[src/rtl/pic_priority_resolver.sv]
// -----------------------------------------------------------------------------
// pic_priority_resolver
//
// Interrupt request / priority / in-service stage of the 8259-style PIC core.
// Synchronizes the IR pins into the IRR, applies the mask, and resolves the
// winning level against the ISR in fully nested mode. It drives INT, runs the
// two-pulse INTA handshake, produces the interrupt vector, and handles AEOI
// and commanded (specific / non-specific) EOI.
//
// Optional feature macro: PIC_ROTATE_EN
//   defined   : automatic rotation. An AEOI clear or non-specific EOI makes
//               the cleared level lowest priority.
//   undefined : fixed priority, IR0 highest, IR7 lowest.
//
// Ports
//   CLK           in   1  system clock, rising edge
//   RST_N         in   1  asynchronous active-low reset
//   IR            in   8  raw interrupt request pins (asynchronous)
//   IMR           in   8  mask register, 1 masks the level
//   ICW2          in   8  vector base, bits [7:3] used
//   LTIM          in   1  1 = level-triggered, 0 = edge-triggered
//   AEOI          in   1  automatic EOI at the second INTA
//   INTA          in   1  active-high acknowledge, synchronous to CLK
//   EOI_STB       in   1  one-cycle EOI command strobe
//   EOI_SPECIFIC  in   1  1 = specific EOI at EOI_LEVEL
//   EOI_LEVEL     in   3  level for a specific EOI
//   INT           out  1  interrupt request to the CPU
//   IRR_OUT       out  8  current IRR
//   ISR           out  8  in-service register
//   INT_LEVEL     out  3  level frozen at the first INTA
//   VECTOR        out  8  {ICW2[7:3], INT_LEVEL}
//   VEC_VALID     out  1  one-cycle pulse while VECTOR is freshly valid
//   SPURIOUS      out  1  first INTA found no eligible request
//
// State table
//   state | meaning
//   IDLE  | no eligible request, INT low
//   REQ   | eligible request pending, INT high, waiting for first INTA
//   ACK1  | first INTA taken, level frozen, waiting for second INTA
// -----------------------------------------------------------------------------
module pic_priority_resolver (
  input  logic       CLK,
  input  logic       RST_N,
  input  logic [7:0] IR,
  input  logic [7:0] IMR,
  input  logic [7:0] ICW2,
  input  logic       LTIM,
  input  logic       AEOI,
  input  logic       INTA,
  input  logic       EOI_STB,
  input  logic       EOI_SPECIFIC,
  input  logic [2:0] EOI_LEVEL,
  output logic       INT,
  output logic [7:0] IRR_OUT,
  output logic [7:0] ISR,
  output logic [2:0] INT_LEVEL,
  output logic [7:0] VECTOR,
  output logic       VEC_VALID,
  output logic       SPURIOUS
);

  localparam logic [1:0] ST_IDLE = 2'd0;
  localparam logic [1:0] ST_REQ  = 2'd1;
  localparam logic [1:0] ST_ACK1 = 2'd2;

  // Rotate right so that bit 0 of the result is level 'sh'.
  function automatic logic [7:0] rot_right(input logic [7:0] v, input logic [2:0] sh);
    logic [15:0] d;
    d = {v, v} >> sh;
    return d[7:0];
  endfunction

  // Index of the lowest set bit (7 when none set; callers qualify with |v).
  function automatic logic [2:0] first_set(input logic [7:0] v);
    logic [2:0] idx;
    idx = 3'd7;
    for (int i = 7; i >= 0; i--) begin
      if (v[i]) idx = 3'(i);
    end
    return idx;
  endfunction

  logic [1:0] state, state_nxt;
  logic [7:0] ir_s1, ir_s2, ir_prev;
  logic [7:0] irr, irr_nxt;
  logic [7:0] isr_nxt;
  logic       inta_d;
  logic [2:0] ptr;

  logic [7:0] ir_edge;
  logic       inta_rise, first_ack, second_ack, aeoi_clr;
  logic [2:0] base;
  logic [7:0] rot_req, rot_isr, rot_elig, prio_mask;
  logic [2:0] isr_rank, isr_top, win_level;
  logic       isr_any, elig_any;
  logic [7:0] isr_clr, isr_set, ack_clr;
  logic [2:0] ptr_nxt;

  assign ir_edge   = ir_s2 & ~ir_prev;
  assign inta_rise = INTA & ~inta_d;
  assign first_ack  = inta_rise && (state != ST_ACK1);
  assign second_ack = inta_rise && (state == ST_ACK1);
  assign aeoi_clr   = second_ack && AEOI && !SPURIOUS;

  // Work in "priority space": after rotating by ptr+1, bit 0 is the
  // highest-priority level, so plain lowest-bit-first search applies.
  assign base     = ptr + 3'd1;
  assign rot_req  = rot_right(irr & ~IMR, base);
  assign rot_isr  = rot_right(ISR, base);
  assign isr_any  = |ISR;
  assign isr_rank = first_set(rot_isr);
  assign isr_top  = isr_rank + base;
  // Only levels strictly above the highest in-service level are eligible.
  assign prio_mask = isr_any ? ((8'd1 << isr_rank) - 8'd1) : 8'hFF;
  assign rot_elig  = rot_req & prio_mask;
  assign elig_any  = |rot_elig;
  assign win_level = first_set(rot_elig) + base;

  always_comb begin
    isr_clr = 8'h00;
    isr_set = 8'h00;
    ack_clr = 8'h00;
    ptr_nxt = ptr;
    if (aeoi_clr) isr_clr[INT_LEVEL] = 1'b1;
    if (EOI_STB) begin
      if (EOI_SPECIFIC) begin
        isr_clr[EOI_LEVEL] = 1'b1;
      end else if (isr_any) begin
        isr_clr[isr_top] = 1'b1;
        ptr_nxt = isr_top;
      end
    end
    // The level just serviced by AEOI takes the lowest-priority slot.
    if (aeoi_clr) ptr_nxt = INT_LEVEL;
    if (first_ack && elig_any) begin
      isr_set[win_level] = 1'b1;
      ack_clr[win_level] = 1'b1;
    end
    isr_nxt = (ISR & ~isr_clr) | isr_set;
    // A new edge in the acknowledge cycle wins over the clear.
    if (LTIM) irr_nxt = ir_s2;
    else      irr_nxt = (irr & ~ack_clr) | ir_edge;
  end

  always_comb begin
    state_nxt = state;
    case (state)
      ST_IDLE: begin
        if (first_ack)     state_nxt = ST_ACK1;
        else if (elig_any) state_nxt = ST_REQ;
      end
      ST_REQ: begin
        if (first_ack)      state_nxt = ST_ACK1;
        else if (!elig_any) state_nxt = ST_IDLE;
      end
      ST_ACK1: begin
        if (second_ack) state_nxt = ST_IDLE;
      end
      default: state_nxt = ST_IDLE;
    endcase
  end

  always_ff @(posedge CLK or negedge RST_N) begin
    if (!RST_N) begin
      state     <= ST_IDLE;
      ir_s1     <= 8'h00;
      ir_s2     <= 8'h00;
      ir_prev   <= 8'h00;
      irr       <= 8'h00;
      inta_d    <= 1'b0;
      ISR       <= 8'h00;
      INT_LEVEL <= 3'd0;
      VECTOR    <= 8'h00;
      VEC_VALID <= 1'b0;
      SPURIOUS  <= 1'b0;
    end else begin
      state     <= state_nxt;
      ir_s1     <= IR;
      ir_s2     <= ir_s1;
      ir_prev   <= ir_s2;
      irr       <= irr_nxt;
      inta_d    <= INTA;
      ISR       <= isr_nxt;
      VEC_VALID <= second_ack;
      if (first_ack) begin
        INT_LEVEL <= elig_any ? win_level : 3'd7;
        SPURIOUS  <= !elig_any;
      end
      if (second_ack) VECTOR <= {ICW2[7:3], INT_LEVEL};
    end
  end

`ifdef PIC_ROTATE_EN
  always_ff @(posedge CLK or negedge RST_N) begin
    if (!RST_N) ptr <= 3'd7;
    else        ptr <= ptr_nxt;
  end
`else
  assign ptr = 3'd7;
  logic unused_ptr_nxt;
  assign unused_ptr_nxt = ^ptr_nxt;
`endif

  assign INT     = (state == ST_REQ);
  assign IRR_OUT = irr;

endmodule

[config.mk]
export PLATFORM = ihp-sg13g2
export DESIGN_NAME = pic_priority_resolver
export DESIGN_NICKNAME = d
export VERILOG_FILES = /design/src/rtl/pic_priority_resolver.sv
export SDC_FILE = /design/constraint.sdc
export NUM_CORES = 1
export LEC_CHECK = 0
export BUFFER_PORTS_ARGS = -buffer_cell sg13g2_buf_1
export CAP_MARGIN = 20
export CORE_UTILIZATION = 50
export DETAILED_ROUTE_END_ITERATION = 16
export PLACE_DENSITY = 0.77
export SETUP_SLACK_MARGIN = 0.3
export SYNTH_ARGS = -nofsm -noshare
export SYNTH_HDL_FRONTEND = slang
export SYNTH_SLANG_ARGS = --single-unit
[constraint.sdc]
create_clock -name CLK -period 2.75 [get_ports CLK]
set_clock_uncertainty 0.2 [all_clocks]
set_input_delay 0.275 -clock CLK [delete_from_list [all_inputs] [get_ports CLK]]
set_output_delay 0.275 -clock CLK [all_outputs]
set_load 0.1 [all_outputs]
# Yosys cells after proc, flatten, opt, wreduce, memory -nomap -nowiden
# Cells that the tools add are included.
[totals]
ff_bits = 56
in_bits = 34
[op_classes]
add_sub_neg = 1
magnitude_cmp = 8
eq_ne = 6
n_shift = 1
n_mux = 36
bitwise = 15
n_reduce_logical = 15
[ops]
columns = ["op", "n"]
rows = [
  ["$mux W8", 7],
  ["$and A8 B8 Y8", 5],
  ["$mux W3", 13],
  ["$not A8 Y8", 4],
  ["$or A8 B8 Y8", 4],
  ["$lt A3 B4 Y1 const B", 4],
  ["$reduce_or A8 Y1", 2],
  ["$demux W1 S3", 4],
  ["$ge A3 B1 Y1 const B", 4],
  ["$mux W2", 5],
  ["$logic_and A1 B1 Y1", 9],
  ["$shl A1 B3 Y8 const A", 1],
  ["$sub A8 B1 Y8 const B", 1],
  ["$mux W1", 6],
  ["$ne A3 B3 Y1 const B", 2],
  ["$pmux W2 S3", 1],
  ["$ne A2 B2 Y1 const B", 2],
  ["$reduce_and A3 Y1", 1],
  ["$eq A2 B1 Y1 const B", 1],
  ["$eq A2 B2 Y1 const B", 1],
  ["$logic_not A1 Y1", 2],
  ["$logic_not A2 Y1", 1],
  ["$and A1 B1 Y1", 1],
  ["$not A1 Y1", 1],
]

# Logic depth before layout (Yosys ltp)
[logic_depth]
ltp_word = 27
depth_mapped = 8
mapped_depth_nobuf = 6

# Worst setup path before layout
# OpenSTA, ideal clock, no wires.
[synth_timing]
path_type = "register to register"
start = "register ISR[2]"
end = "register irr[4], in the netlist IRR_OUT[4]"
setup_ps = 119
t_arrival_ps = 1379
required_ps = 2431
setup_slack_ps = 1052
path_stages_with_launch = 9
path_buffers = 2
path_cell_list = "dfrbpq_1 buf_8 or2_2 nor4_1 o21ai_1 o21ai_1 buf_8 a21oi_1 a21o_1"
[synth_between]
elab_chain_len = 23
word_cells_on_any_way = 27
cone_classes = "add/sub (1); order compare (2); shift (1); mux (15); bitwise (4); reduce/logical (4)"
[synth_rtl]
columns = ["item", "line_no", "source"]
rows = [
  ["from (decl)", "55", "output logic [7:0] ISR,"],
  ["from (signal assigned)", "183", "ISR <= isr_nxt;"],
  ["$mux W3 (3 in series)", "78", "if (v[i]) idx = 3'(i);"],
  ["$shl A1 B3 Y8", "114", "assign prio_mask = isr_any ? ((8'd1 << isr_rank) - 8'd1) : 8'hFF;"],
  ["$sub A8 B1 Y8", "114", ""],
  ["$mux W8 *", "114", ""],
  ["$and A8 B8 Y8 *", "115", "assign rot_elig = rot_req & prio_mask;"],
  ["$mux W1", "78", ""],
  ["$mux W3 (6 in series)", "78", ""],
  ["$lt A3 B4 Y1 (implied by the code) or $ge A3 B1 Y1 (tied branches)", "137", "ack_clr[win_level] = 1'b1;"],
  ["$logic_and A1 B1 Y1 (implied by the code)", "137", ""],
  ["$mux W1 (implied by the code)", "137", ""],
  ["$demux W1 S3", "137", ""],
  ["$mux W8 *", "135", "if (first_ack && elig_any) begin"],
  ["$not A8 Y8 *", "142", "else irr_nxt = (irr & ~ack_clr) | ir_edge;"],
  ["$and A8 B8 Y8 *", "142", ""],
  ["$or A8 B8 Y8 *", "142", ""],
  ["$mux W8 *", "141", "if (LTIM) irr_nxt = ir_s2;"],
  ["via irr_nxt[4]", "85", "logic [7:0] irr, irr_nxt;"],
  ["to (signal assigned)", "181", "irr <= irr_nxt;"],
  ["to (decl)", "85", ""],
]
# The timed path passes the listed nets; every way through them passes the cells marked *.
# A chain may end at the register's enable or synchronous reset.

# Worst setup path in the final report
[layout_timing]
start = "input INTA"
end = "register ISR[5]"
[layout_between]
elab_chain_len = 12
word_cells_on_any_way = 16
cone_classes = "mux (5); bitwise (6); reduce/logical (5)"
[layout_rtl]
columns = ["item", "line_no", "source"]
rows = [
  ["from (decl)", "49", "input logic INTA,"],
  ["$and A1 B1 Y1 *", "100", "assign inta_rise = INTA & ~inta_d;"],
  ["$logic_and A1 B1 Y1", "102", "assign second_ack = inta_rise && (state == ST_ACK1);"],
  ["$logic_and A1 B1 Y1 (2 in series)", "103", "assign aeoi_clr = second_ack && AEOI && !SPURIOUS;"],
  ["$mux W8", "124", "if (aeoi_clr) isr_clr[INT_LEVEL] = 1'b1;"],
  ["$or A8 B8 Y8 (no line)", "-", ""],
  ["$mux W8", "128", "end else if (isr_any) begin"],
  ["$mux W8", "126", "if (EOI_SPECIFIC) begin"],
  ["$mux W8", "125", "if (EOI_STB) begin"],
  ["$not A8 Y8", "139", "isr_nxt = (ISR & ~isr_clr) | isr_set;"],
  ["$and A8 B8 Y8", "139", ""],
  ["$or A8 B8 Y8 *", "139", ""],
  ["via isr_nxt[5]", "86", "logic [7:0] isr_nxt;"],
]
# Marks and branches as above.

==> results by group <==
Clock tree
  – Clock Sinks: 56
  – Clock Tree Buf Depth: 2
  – Clock latency on the worst-skew pair: 0.23 ns
  – Setup bufs post-CTS: 0
  – CTS tree: built
  – Hold buffers post-CTS: 13
  – CTS Root Cell: buf_4
  – Htree depth: 3
  – Total CTS buffers: 9
  – Post-CTS sizing: 0
  – Clock-pin slew on the worst setup and hold paths: 0.05 ns

Yosys
  – Number of synthesis warnings: 1
  – Most common flop cell mapped by yosys: dfrbpq_1
  – Netlist Area Pre-Place: 4529 um^2
  – Synth cell types: 29
  – Sequential share of the synthesized area: 60.58%
  – Avg Cell Area, Syn: 19.60 um^2
  – Synth Register Bits: 56
  – Mapped Cells: between 200 and 250
  – Post-Syn Nets: ~270

Setup path
  – Delay of the slowest critical-path stage: 0.36 ns
  – CP max-delay cell: dlygate4sd3_1
  – CP Max Fanout: 5
  – WS Path Type: in -> reg
  – Signal arrival time at the worst endpoint: 1.77 ns
  – CP Cell Sequence: dlygate4sd3_1, buf_1, nand2b_1, nor2_2, nand3b_1, nor4_1, nor2b_1, nand2b_1
  – Worst Setup End Kind: flip-flop
  – Worst path required time: about 2.7 ns
  – Startpoint types: input pin
  – Cell mode on critical path: nand2b_1

Die
  – Die H: 130.2 um
  – Rows: 24
  – Die width: 130.2 um
  – TAP cells: 0
  – Core Region: 8578 um^2
  – Initial core utilization: a little over half
  – Die area: between 15000 and 20000 um^2
  – Top Ports: 64

Placed design
  – Final HPWL from detailed placement: 6.585 mm
  – PortBufs: 60
  – Placed Cells incl. Taps: 304
  – Routability-driven placement congestion ratio: 0.4960

Worst hold path
  – Hold Crit Class: reg -> reg

Pwr
  – Leakage: around 230 nW
  – VDD IR max: 3.060 mV
  – P per Cell Area: a little under 500 nW/um^2

Global route
  – GRT overflow: 0
  – Overall routing resource usage: between 7 and 8%
  – Number of global-route vias before repair: 2081
  – Antenna violations before repair: 0
  – Global-route wire length before repair: 13.74 mm
  – Largest net degree at the start of global routing: 9

Cells and area
  – Reg area: 2743 um^2
  – Ant. Diodes: 0
  – Most common cell after layout, fill and taps aside: buf_1
  – # fillers: 451
  – Finished Layout Cells: 326
  – Most frequent cells in the layout: buf_1 (78), dfrbpq_1 (56), o21ai_1 (26), nand2b_1 (25), nor2b_1 (18)
  – Final core occ: 62.50%
  – Nets: 362
  – Ratio of cells with drive above 1 in the final layout: 5.215%
  – Layout area overhead: 18.39%
  – Multi-input gate area: roughly 1600 um^2

STA
  – Min cycle time layout: around 1.9 ns
  – Period utilization: between 60% and 70%
  – F_max: ~540 MHz
  – Max-slew headroom at the worst pin: 82.37%
  – Worst-Margin Slew: around 0.44 ns
  – Setup violators final: 0
  – Final hold violation count: 0
  – Max-slew violation count: 0
  – Final setup TNS: 0 ns
  – Max-fanout violation count: 0
  – RSZ-0062 raised after global routing: false

Routing
  – Metal3 WL: between 3 and 4 mm
  – Drt first pass iters: 4
  – Vias/cell: 6.025
  – Wire length per cell: 25.74 um
  – # DRC: 0
  – Via count: a little under 2000
  – WL final: 8.392 mm
  – Metal2 wire length: 4.678 mm
  – Detail Route Antenna Nets: 0
  – Iteration-0 DRC Markers: around 160
  – Metal4 WL post-DR: 129 um

Job
  – Max Cap Viol: 0

Status
  – Status: finished, final reports clean
-- cell usage after synthesis, types with 6 or more instances --
cell / instances / area, um^2
o21ai_1: 26 / 235.9
a21o_1: 11 / 139.7
inv_1: 15 / 81.65
dfrbpq_1: 56 / 2743
nor3_1: 7 / 63.50
a21oi_1: 9 / 81.65
and2_1: 6 / 54.43
mux2_1: 10 / 181.4
nand2b_1: 25 / 226.8
nor2b_1: 18 / 163.3
-- report_power, final --
group	internal [mW]	switching, mW
clock	0.121	0.159
combinational	0.234	0.708
sequential	1.29	0.0706
-- state kept, by name, indices dropped and copies added, names as in the netlist --
register   cells
state          2
IRR_OUT        8
VECTOR         8
INT_LEVEL      3
SPURIOUS       1
ir_prev        8
ir_s1          8
inta_d         1
ISR            8
VEC_VALID      1
ir_s2          8
-- logic make-up after synthesis --
group                  count (synthesis)  synth area share (%)
muxes                                 10                 4.006
and+or+nand+nor                       94                 20.39
AOI/OAI and AO/OA                     51                 11.54
DFF                                   56                 60.58
buffers and inverters                 20                 3.486
-- per-layer routing --
layer   vias to the layer above  track usage [%]  share of wire, %
Metal3                       34            10.72                43
Metal4                        0                0               1.5
Metal2                      889            19.19                56
Metal1                     1041                -                 -
Metal5                        -                0                 0
-- through the flow --
| step | hold slack [ns] | area [um^2] | power [mW] | worst slack [ns] |
|---|---|---|---|---|
| 3_5_place_dp | -0.01578 | 5019 | 2.308 | 1.026 |
| 3_3_place_gp | -0.01589 | 5019 | 2.296 | 1.079 |
| 2_1_floorplan | -0.01642 | 4529 | 2.141 | 1.052 |
| 5_1_grt | 0.005267 | 5362 | 2.695 | 0.8136 |
| 6_report | 0.001136 | 5362 | 2.584 | 0.8936 |
| 4_1_cts | 0.002298 | 5362 | 2.599 | 0.9535 |
-- cell type report --
type | instances | area share [%]
flip-flops and latches | 56 | 51.17
inverters | 15 | 1.523
repair buffers | 91 | 14.52
multi-input cells | 155 | 30.36
clock buffers | 9 | 2.437
-- critical path: cells and delay by family --
kind,cells,cell delay [ns]
AND/OR/NAND/NOR,6,1.04
buffers and inverters,2,0.46
-- final timing paths --
kind                                    start              endpoint  slack (ns)  cells past startpoint
max                                      INTA      ISR[5]$_DFF_PN0_        0.89                      8
min                        ir_s1[3]$_DFF_PN0_    ir_s2[3]$_DFF_PN0_       0.001                      0
max reg2reg                  ISR[0]$_DFF_PN0_  IRR_OUT[4]$_DFF_PN0_        1.01                      7
min reg2reg                ir_s1[3]$_DFF_PN0_    ir_s2[3]$_DFF_PN0_       0.001                      0
max in group asynchronous               RST_N   VEC_VALID$_DFF_PN0_        1.60                      4
min in group asynchronous               RST_N    ir_s1[0]$_DFF_PN0_        0.12                      1
Power figures use the tool's default switching activity.
